## src/rtl/flash_read_responder.sv

```systemverilog
// flash_read_responder
//   Avalon-MM read-only slave standing in for the flash controller behind the
//   player's flsh_* read master. Accepts one word read at a time, stalls with
//   WAIT_CYCLES waitrequest cycles, and returns {addr[15:0], ~addr[15:0]}
//   (zero above MAX_ADDR, per-lane masked by byteenable) LATENCY cycles after
//   the accept, strobed by flsh_readdatavalid.
//
// Ports
//   clk                 in   clock, rising edge
//   reset_n             in   asynchronous active-low reset
//   flsh_read           in   read request
//   flsh_address        in   word address [ADDR_W]
//   flsh_byteenable     in   byte lanes requested [4]
//   flsh_waitrequest    out  high = request not accepted this cycle
//   flsh_readdata       out  returned word, registered, held between strobes
//   flsh_readdatavalid  out  single-cycle data strobe
//   rd_count            out  completed responses, wraps modulo 2^16
module flash_read_responder #(
   parameter int unsigned        ADDR_W      = 23,
   parameter int unsigned        WAIT_CYCLES = 1,
   parameter int unsigned        LATENCY     = 3,
   parameter logic [ADDR_W-1:0]  MAX_ADDR    = 23'h07FFFF
) (
   input  logic              clk,
   input  logic              reset_n,
   input  logic              flsh_read,
   input  logic [ADDR_W-1:0] flsh_address,
   input  logic [3:0]        flsh_byteenable,
   output logic              flsh_waitrequest,
   output logic [31:0]       flsh_readdata,
   output logic              flsh_readdatavalid,
   output logic [15:0]       rd_count
);

   typedef enum logic [1:0] {StIdle, StStall, StBusy} state_e;

   localparam logic [7:0] StallLoad = 8'((WAIT_CYCLES == 0) ? 0 : WAIT_CYCLES - 1);
   localparam logic [7:0] LatLoad   = 8'(LATENCY - 1);

   state_e            state_q, state_d;
   logic [7:0]        stall_q, stall_d;
   logic [7:0]        lat_q, lat_d;
   logic [ADDR_W-1:0] addr_q, addr_d;
   logic [3:0]        be_q, be_d;
   logic [31:0]       data_q, data_d;
   logic              valid_q, valid_d;
   logic [15:0]       cnt_q, cnt_d;
   logic              wait_req;
   logic              accept;

   function automatic logic [31:0] make_word(input logic [ADDR_W-1:0] a, input logic [3:0] be);
      logic [31:0] w;
      w = {a[15:0], ~a[15:0]};
      if (a > MAX_ADDR) w = 32'h0;
      for (int i = 0; i < 4; i++) begin
         if (!be[i]) w[8*i +: 8] = 8'h00;
      end
      return w;
   endfunction

   // Waitrequest depends on state only; no path from flsh_read.
   always_comb begin
      wait_req = 1'b1;
      unique case (state_q)
         StIdle:  wait_req = (WAIT_CYCLES != 0);
         StStall: wait_req = (stall_q != 8'd0);
         default: wait_req = 1'b1;
      endcase
   end

   assign accept = flsh_read && !wait_req;

   always_comb begin
      state_d = state_q;
      stall_d = stall_q;
      lat_d   = lat_q;
      addr_d  = addr_q;
      be_d    = be_q;
      data_d  = data_q;
      valid_d = 1'b0;
      cnt_d   = cnt_q;

      if (accept) begin
         addr_d = flsh_address;
         be_d   = flsh_byteenable;
         lat_d  = LatLoad;
         if (LATENCY == 1) begin
            // Counter is loaded with 0, so the response fires on the accept edge.
            valid_d = 1'b1;
            data_d  = make_word(flsh_address, flsh_byteenable);
            cnt_d   = cnt_q + 16'd1;
            state_d = StIdle;
         end else begin
            state_d = StBusy;
         end
      end else begin
         unique case (state_q)
            StIdle: begin
               if (flsh_read) begin
                  state_d = StStall;
                  stall_d = StallLoad;
               end
            end
            StStall: begin
               if (!flsh_read) state_d = StIdle;
               else            stall_d = stall_q - 8'd1;
            end
            StBusy: begin
               // The edge that takes the counter to 0 also issues the strobe,
               // so the strobe cycle is already IDLE.
               lat_d = lat_q - 8'd1;
               if (lat_q == 8'd1) begin
                  valid_d = 1'b1;
                  data_d  = make_word(addr_q, be_q);
                  cnt_d   = cnt_q + 16'd1;
                  state_d = StIdle;
               end
            end
            default: state_d = StIdle;
         endcase
      end
   end

   always_ff @(posedge clk or negedge reset_n) begin
      if (!reset_n) begin
         state_q <= StIdle;
         stall_q <= 8'd0;
         lat_q   <= 8'd0;
         addr_q  <= '0;
         be_q    <= 4'h0;
         data_q  <= 32'h0;
         valid_q <= 1'b0;
         cnt_q   <= 16'h0;
      end else begin
         state_q <= state_d;
         stall_q <= stall_d;
         lat_q   <= lat_d;
         addr_q  <= addr_d;
         be_q    <= be_d;
         data_q  <= data_d;
         valid_q <= valid_d;
         cnt_q   <= cnt_d;
      end
   end

   assign flsh_waitrequest   = wait_req;
   assign flsh_readdata      = data_q;
   assign flsh_readdatavalid = valid_q;
   assign rd_count           = cnt_q;

endmodule
```

## config.mk

```make
export PLATFORM = asap7
export DESIGN_NAME = flash_read_responder
export DESIGN_NICKNAME = d
export VERILOG_FILES = /design/src/rtl/flash_read_responder.sv
export SDC_FILE = /design/constraint.sdc
export NUM_CORES = 1
export LEC_CHECK = 0
export BUFFER_PORTS_ARGS = -buffer_cell BUFx2_ASAP7_75t_R
export CAP_MARGIN = 20
export CORE_MARGIN = 0.5
export CORE_UTILIZATION = 50
export CORNER = WC
export CTS_CLUSTER_DIAMETER = 10
export DETAILED_ROUTE_END_ITERATION = 6
export PLACE_DENSITY = 0.78
export RECOVER_POWER = 100
export SLEW_MARGIN = 15
export SYNTH_ARGS = -nofsm -noshare
export SYNTH_HDL_FRONTEND = slang
export SYNTH_SLANG_ARGS = --single-unit
```

## constraint.sdc

```tcl
# times in ps, capacitances in fF
create_clock -name clk -period 430 [get_ports clk]
set_input_delay 0 -clock clk [delete_from_list [all_inputs] [get_ports clk]]
set_output_delay 0 -clock clk [all_outputs]
set_load 1 [all_outputs]
```

Word level (Yosys, flattened, before mapping)
Index checks and enable logic that the tools add are counted.
{ "totals": {"regBits": 94, "out_inout_bits": 50} }
{ "classes": {"add_sub_neg": 3, "order_cmp": 1, "eq_ne": 8, "n_mux": 19, "bitwise_logic": 2, "n_reduce_logical": 9} }
{ "op_table": {"columns": ["cell", "count"], "rows": [
  ["8-bit 2-to-1 mux", 8],
  ["32-bit 2-to-1 mux", 1],
  ["23-bit by 19-bit greater-than comparator with 1-bit output (second input constant)", 1],
  ["16-bit by 1-bit adder with 16-bit output (second input constant)", 1],
  ["16-bit inverter", 1],
  ["8-bit one-hot mux with 2 select lines", 1],
  ["8-bit by 1-bit subtractor with 8-bit output (second input constant)", 2],
  ["3-bit != test (second input constant)", 3],
  ["8-bit by 1-bit equality test with 1-bit output (second input constant)", 1],
  ["2-bit 2-to-1 mux", 4],
  ["8-bit nonzero test", 1],
  ["2-bit one-hot mux with 3 select lines", 1],
  ["3-bit AND reduction", 2],
  ["1-bit 2-to-1 mux", 4],
  ["2-bit != test (second input constant)", 2],
  ["4-bit AND reduction", 1],
  ["2-bit nonzero test", 2],
  ["2-bit by 1-bit equality test with 1-bit output (second input constant)", 1],
  ["2-bit equality test (second input constant)", 1],
  ["2-bit zero test", 1],
  ["1-bit logical AND", 1],
  ["1-bit zero test", 1],
  ["1-bit inverter", 1]
]} }

Logic depth before layout (Yosys ltp)
Gate-level depths: netlist of run 1.
{ "depth": {"ltp_word": 6, "mapped_depth": 8, "mapped_depth_nobuf": 6} }

Least setup slack after synthesis of run 1
OpenSTA, ideal clock, no wires.
{ "synth_timing": {"kind": "register to register", "start": "reg cnt_q[0] (netlist: rd_count[0])", "end": "reg cnt_q[15] (netlist: rd_count[15])", "arrival_ps": 449.9, "required_time_ps": 392.7, "setup_slack_ps": -57.2, "stages_incl_launch_ff": 7, "n_path_buf": 1, "path_cell_list": "DFFASRHQNx1 > OR4x1 > OR4x1 > OR5x1 > BUFx6f > OR5x1 > XNOR2x1"} }
{ "synth_between": {"elab_chain_len": 1} }
{ "synth_rtl": {"columns": ["item", "line_no", "text"], "rows": [
  ["start: declaration", "47", "logic [15:0] cnt_q, cnt_d;"],
  ["start signal: assignment", "142", "cnt_q <= cnt_d;"],
  ["16-bit by 1-bit adder with 16-bit output", "115", "cnt_d = cnt_q + 16'd1;"]
]} }
Every way passes these cells.
A chain may end at the register's enable or synchronous reset.

Final worst setup path of run 1
{ "layout_timing": {"start": "reg cnt_q[4] (netlist: rd_count[4])", "end": "reg cnt_q[13] (netlist: rd_count[13])"} }
Same word-level chain as after synthesis.

==> results of run 1 <==
==> state kept, by name, summed over array words and instances, names as in the netlist <==
signal,flops
flsh_readdatavalid,1
lat_q,8
be_q,4
stall_q,8
state_q,2
addr_q,20
flsh_readdata,32
rd_count,16
==> layout by cell type, fill, tap and decap left out, types with 2 or more instances in the layout <==
| master | count |
|---|---|
| OA21x2 | 3 |
| XNOR2x1 | 3 |
| BUFx10 | 2 |
| OR5x1 | 2 |
| BUFx3 | 6 |
| OR3x1 | 24 |
| INVx3 | 3 |
| AND4x1 | 5 |
| TIEHIx1 | 91 |
| INVx1 | 64 |
| NAND2x1 | 16 |
| XNOR2x2 | 17 |
| AOI21x1 | 2 |
| AO21x1 | 40 |
| OR2x2 | 3 |
| DFFASRHQNx1 | 91 |
| AND3x1 | 22 |
| NOR2x1 | 19 |
| BUFx4 | 10 |
| OR4x1 | 6 |
| OR4x2 | 3 |
| AND2x2 | 20 |
| BUFx2 | 176 |
| AND5x1 | 4 |
| OAI21x1 | 22 |
==> path summary, 6_finish.rpt <==
check | cells past startpoint | slack (ps) | to | startpoint
hold reg to reg | 1 | 80 | stall_q[1]$_DFFE_PN0P_ | stall_q[1]$_DFFE_PN0P_
max in group asynchronous | 5 | 292 | flsh_readdata[2]$_DFFE_PN0P_ | reset_n
hold / removal | 5 | 4 | lat_q[1]$_DFFE_PN0P_ | flsh_read
min in group asynchronous | 5 | 29 | flsh_readdata[9]$_DFFE_PN0P_ | reset_n
setup / recovery | 5 | -25 | rd_count[13]$_DFFE_PN0P_ | rd_count[4]$_DFFE_PN0P_
setup reg to reg | 5 | -25 | rd_count[13]$_DFFE_PN0P_ | rd_count[4]$_DFFE_PN0P_
==> cell type report <==
cell class	instances	share of cell area
clock buffer	13	0.0194
sequential	91	0.426
multi-input combinational	218	0.273
timing repair buffer	182	0.165
inverter	65	0.0353
tie	91	0.0491
clock inverter	3	0.00270
tap	80	0.0288
==> kinds of logic (layout without fill, tap and decap cells) <==
kind of cell / Yosys count / in the layout / synth area share
buffers and inverters: 81 / 263 / 0.0677
other: 1 / 91 / 0.000720
flip-flops: 91 / 91 / 0.568
XOR/XNOR: 21 / 21 / 0.0562
AO/OA/AOI/OAI: 71 / 71 / 0.118
AND/OR/NAND/NOR: 126 / 126 / 0.189
==> power by group through the flow <==
stage	Sequential [mW]	Combinational, mW	Clock [mW]
final	0.235	0.191	0.118
after global placement	0.238	0.174	0
after detailed placement	0.240	0.176	0
after global routing	0.238	0.201	0.125
after floorplan	0.240	0.139	0
after CTS	0.235	0.190	0.120
==> per-layer routing <==
layer / vias up / wire [um] / global-route usage
M7: - / 0 / 0
M6: 0 / 0 / 0
M5: 0 / 47 / 0.0396
M4: 65 / 104 / 0.0250
M3: 294 / 597 / 0.213
M2: 2370 / 386 / 0.222
M1: 1707 / - / -
==> worst min-delay path, stage by stage <==
cell	delay (ps)
BUFx2	23
BUFx2	29
INVx1	11
OR2x2	43
NAND2x1	19
==> repair_timing <==
item | CTS | global route
endpoints found under the hold margin | 80 | 0
pin swaps | 5 | 5
endpoints found under the setup margin | 8 | 13
hold buffers | 74 | 0
setup buffers | 0 | 4
==> results.ini, run 1 <==
[die]
initial_core_util = 0.513
io_pins = 80
die_area_um2 = 144
dieWidth_um = 12.0
die_y_um = 12.0
rows = 40
coreArea_um2 = 118

[yosys]
yosys.area.top_type = DFFASRHQNx1
synth-seq-cells = 91
synth.area.top_cells = DFFASRHQNx1 57%, AO21x1 5.8%, INVx1 4.7%, XNOR2x2 4.5%, OAI21x1 4.2%
synth.lib_cells_used.distinct = 29
postSynthCellCount = 391
syn_avg_cell_area_um2 = 0.155
ys_seq_area_frac = 0.568
syn_area_um2 = 60.7
synthTopCellsByCount = 91 x DFFASRHQNx1, 65 x INVx1, 40 x AO21x1
yosysWarnings = 1
synth.most_common_cell = DFFASRHQNx1
synth_ff_type = DFFASRHQNx1
synth_top_area_share = 0.568
synthArstFlopShare = 1.00

[clock_network]
cts_sinks = 91
clock_path_buffers = 2
root_buffer = BUFx4
cts_made_buffers = 9
worstSkewPairLatency_ps = 94
htreeDepth = 3
clk_transition_reported_paths_ps = 40
cts_tree = built

[sta]
setup_viol = 9
holdWs_ps = 3.82
slew_headroom = 0.0977
fin_crit_ps = 455
clock.fmax_mhz = 2200
tightest_slew_ps = 289
hold_violations = 0
finalCritPeriodShare = 1.06
clock_skew_ps = 6.37
slew_viol_final = 0
fin_ws_ps = -25.3
rsz0062_at_grt = yes
tns_ps = -142

[finish]
antennaDiodeCount = 0
num-fill-cells = 611
seqCellArea_um2 = 34.5
post-route-util = 0.684
multiInputGateArea_um2 = 22.1
finalNetCount = 688
drive_gt1_frac = 0.374
fin_cells = 743
finish.instance_area_um2 = 81.0
area_growth_pct = 33.4

[placement]
port-buffer-count = 76
dp_cells = 649
routabilityCongestion = 0.530
hpwl_um = 806
place_ws_ps = -32.2
post_dp_cell_area_um2 = 73.6

[global_route]
grt_usage = 0.102
grt_pass1_wl_um = 1950
first_global_vias = 4323
overflow = 0
grt_max_degree = 44

[setup_path]
cp_max_fo = 8
crit_chain = OR4x1, OR4x1, OR5x2, OR3x1, XNOR2x2
critPathArrivalTime_ps = 521
cp_top_family = simple AND/OR/NAND/NOR gates
path_common_cell = OR4x1
critical_path.slowest_cell = OR5x2
criticalPathCategory = reg -> reg
worstPathRequired_ps = 495
critPathLaunchType = register
slowest_delay_ps = 103
cp-end-kind = register
cp_num_buf_inv = 0

[drt]
drc = 0
initialDrtViolationCount = 102
ant_nets = 0
firstDrtPassIters = 3
routed_via_density = 5.97
vias = 4436
drt_wl_total_um = 1140
wire_per_inst_um = 1.53

[pwr]
vdd_ir_drop_max_v = 0.00392
power_switching_share = 0.344
pwr-share-seq = 0.432
p_leak_nw = 878
p_comb_frac = 0.351
power_density_nw_per_um2 = 6730
p_clk_frac = 0.217
p_total_mw = 0.545
p_int_mw = 0.356
power_switching_mw = 0.187

[flow_run]
max-cap-violations = 0

[run_status]
violations = setup timing
run_status = complete, but fails checks

[min_path]
min_path_type = in -> reg

No activity file was read; power rests on OpenSTA's default activity.
==> run 2: changes to the inputs <==
--- a/config.mk
+++ b/config.mk
@@ -5,6 +5,7 @@
 export SDC_FILE = /design/constraint.sdc
 export NUM_CORES = 1
 export LEC_CHECK = 0
+export ABC_AREA = 1
 export BUFFER_PORTS_ARGS = -buffer_cell BUFx2_ASAP7_75t_R
 export CAP_MARGIN = 20
 export CORE_MARGIN = 0.5
==> run 2 against run 1 <==
Compared with the run above:
- total power increased by 17%
- combinational power increased by 41%
- critical endpoint is now addr_q[10]$_DFFE_PN0P_
- utilization decreased by 1.4 points
- setup slack improved by 42 ps
- highest routed layer unchanged
- first-iteration DRC count decreased by 23%
- the run ends with slew limit unresolved
- critical path type unchanged
==> results.ini, run 2 <==
[yosys]
synth_ff_type = DFFASRHQNx1
postSynthCellCount = 478  ; +22%
syn_area_um2 = 67.8  ; +12%
synthTopCellsByCount = 91 x DFFASRHQNx1, 80 x INVx1, 74 x AO21x1
synth_compound_area_frac = 0.139  ; +0.0206
syn_avg_cell_area_um2 = 0.142  ; -8.7%
yosys.area.top_type = DFFASRHQNx1
synth_adder_area_share = 0  ; unchanged
synth_xor_area_frac = 0.0308  ; -0.0254
synth-seq-cells = 91  ; unchanged
synth-simple-area-share = 0.241  ; +0.0517
yosysWarnings = 1  ; unchanged
synth.lib_cells_used.distinct = 28  ; -3.4%
ys_seq_area_frac = 0.509  ; -0.0591
synth.most_common_cell = DFFASRHQNx1
synthArstFlopShare = 1.00  ; unchanged
synth.area.top_cells = DFFASRHQNx1 51%, AO21x1 9.6%, NOR2x1 6.1%, AND2x2 5.3%, INVx1 5.2%
synth_comb_area_leader = simple AND/OR/NAND/NOR gates
synth_top_area_share = 0.509  ; -0.0591

[clock_network]
htreeDepth = 3  ; unchanged
worstSkewPairLatency_ps = 96  ; +2 ps
root_buffer = BUFx4
cts_tree = built
clock_path_buffers = 2  ; unchanged
clk_transition_reported_paths_ps = 43  ; +3 ps
cts_sinks = 91  ; unchanged
cts_made_buffers = 9  ; unchanged

[sta]
tns_ps = 0  ; +142 ps
slew_headroom = -0.295  ; -0.393
setup_viol = 0  ; -9
holdWs_ps = 6.16  ; +2.34 ps
fin_crit_ps = 414  ; -41.8 ps
slew_viol_final = 60  ; +60
clock_skew_ps = 7.12  ; +0.752 ps
finalCritPeriodShare = 0.962  ; -0.0971
tightest_slew_ps = 414  ; +126 ps
rsz0062_at_grt = no
hold_violations = 0  ; unchanged
clock.fmax_mhz = 2420  ; +10%

[placement]
hpwl_um = 869  ; +7.9%
post_dp_cell_area_um2 = 80.3  ; +9.0%
routabilityCongestion = 0.540  ; +1.8%
port-buffer-count = 76  ; unchanged

[min_path]
hold_start = flsh_address[7]
min_path_type = in -> reg

[finish]
finalNetCount = 768  ; +12%
final_common_cell = BUFx2
finish.instance_area_um2 = 87.8  ; +8.4%
antennaDiodeCount = 0  ; unchanged
area_growth_pct = 29.5
drive_gt1_frac = 0.361  ; -0.0134
largest_register_ffs = 32  ; unchanged
most-common-layout-cells = 166 x BUFx2, 91 x DFFASRHQNx1, 91 x TIEHIx1
post-route-util = 0.670  ; -0.0144

[setup_path]
cp_max_fo = 18  ; +10
crit_start = stall_q[1]$_DFFE_PN0P_
critPathArrivalTime_ps = 483  ; -38 ps
worstPathRequired_ps = 499  ; +4 ps
worstReg2RegStart = stall_q[1]$_DFFE_PN0P_
criticalPathCategory = reg -> reg
slowest_delay_ps = 121  ; +19 ps
crit_chain = NAND2x2, INVx3, AND2x4, AND3x4, BUFx3, NOR2x1, AO21x1
critical_path.slowest_cell = DFFASRHQNx1
critPathLaunchType = register
cp-end-kind = register

[die]
initial_core_util = 0.517  ; +0.00431
die_y_um = 12.6  ; +5.2%
dieWidth_um = 12.6  ; +5.2%
coreArea_um2 = 131  ; +11%
die_area_um2 = 160  ; +11%
rows = 42  ; +5.0%
io_pins = 80  ; unchanged

[pwr]
power_density_nw_per_um2 = 7290  ; +8.3%
p_leak_nw = 969  ; +10%
vdd_ir_drop_max_v = 0.00316  ; -19%

[run_status]
run_status = complete, but fails checks
violations = slew limit

[drt]
routed_via_density = 5.93  ; -0.62%
initialDrtViolationCount = 79  ; -23%
wire_per_inst_um = 1.55  ; +1.5%
firstDrtPassIters = 3  ; unchanged
drt_wl_total_um = 1280  ; +13%
vias = 4907  ; +11%
drc = 0  ; unchanged
ant_nets = 0  ; unchanged

[flow_run]
max-cap-violations = 0  ; unchanged

[global_route]
grt_usage = 0.103  ; +0.00159
grt_pass1_wl_um = 2150  ; +10%
first_global_vias = 4787  ; +11%
grt_max_degree = 60  ; +36%
overflow = 0  ; unchanged

[run 2: cell count changes after synthesis, moves of 16 or more]
cell / previous run / this run
AND3x1: 22 / 38
AND2x2: 20 / 41
OR3x1: 24 / 3
AO21x1: 40 / 74
NOR2x1: 19 / 47
XNOR2x2: 17 / 0
[run 2: cells by family (layout without fill, tap and decap cells)]
family / after synthesis / after routing
simple gates: 171 / 171
buf+inv: 102 / 277
other cells: 1 / 91
compound gates: 100 / 100
xor+xnor: 13 / 13
flops: 91 / 91
[run 2: worst max-delay path, delay by kind of cell (launching register included)]
kind	cells	cell delay, ps
AOI/OAI and AO/OA	1	26
and+or+nand+nor	4	161
buffers and inverters	2	76
DFF	1	121
[run 2: worst paths after layout]
path                                                     end  slack, ps  cells after the start
worst max-delay path                  addr_q[10]$_DFFE_PN0P_         16                      7
worst min-delay path                   addr_q[7]$_DFFE_PN0P_          6                      5
worst max register to register        addr_q[10]$_DFFE_PN0P_         16                      7
worst min register to register       rd_count[2]$_DFFE_PN0P_         92                      1
max in group asynchronous       flsh_readdata[7]$_DFFE_PN0P_        229                      5
min in group asynchronous             addr_q[14]$_DFFE_PN0P_         24                      5
[run 2: area by class of cell]
type	count	area (um2)
clock buffer	12	1.50
clock inverter	4	0.365
fill	657	43.3
inverter	85	3.89
multi-input combinational	284	27.8
sequential	91	34.5
tap	84	2.45
tie	91	3.98
timing repair buffer	176	13.3
[run 2: timing repair]
| action | 4_1_cts | 5_1_grt |
|---|---|---|
| setup buffers | 0 | 1 |
| endpoints found under the setup margin | 0 | 14 |
| endpoints found under the hold margin | 91 | 1 |
| hold buffers | 78 | 1 |
[run 2: report_power, final]
group / total, mW / leakage, nW / switching [mW] / internal (mW)
sequential: 0.246 / 183 / 0.0393 / 0.207
combinational: 0.270 / 754 / 0.140 / 0.130
clock: 0.123 / 32.6 / 0.0676 / 0.0549
total: 0.639 / 969 / 0.247 / 0.392
[run 2: routing by layer]
layer  vias to the layer above  global-route usage  share of wire  routed length [um]
M7                           -                   0              0                   0
M6                           0                   0              0                   0
M5                           0              0.0335          0.031                  40
M4                          58              0.0204          0.083                 106
M3                         276               0.221           0.53                 676
M2                        2653               0.229           0.36                 460
M1                        1920                   -              -                   -
[run 2: through the flow]
| step | total power, mW | instances | setup WS [ps] |
|---|---|---|---|
| 2_1_floorplan | 0.462 | 568 | 44.1 |
| 3_3_place_gp | 0.500 | 731 | 22.0 |
| 3_5_place_dp | 0.506 | 731 | 11.9 |
| 4_1_cts | 0.641 | 825 | 3.51 |
| 5_1_grt | 0.665 | 827 | 2.04 |
| 6_report | 0.639 | 827 | 16.4 |
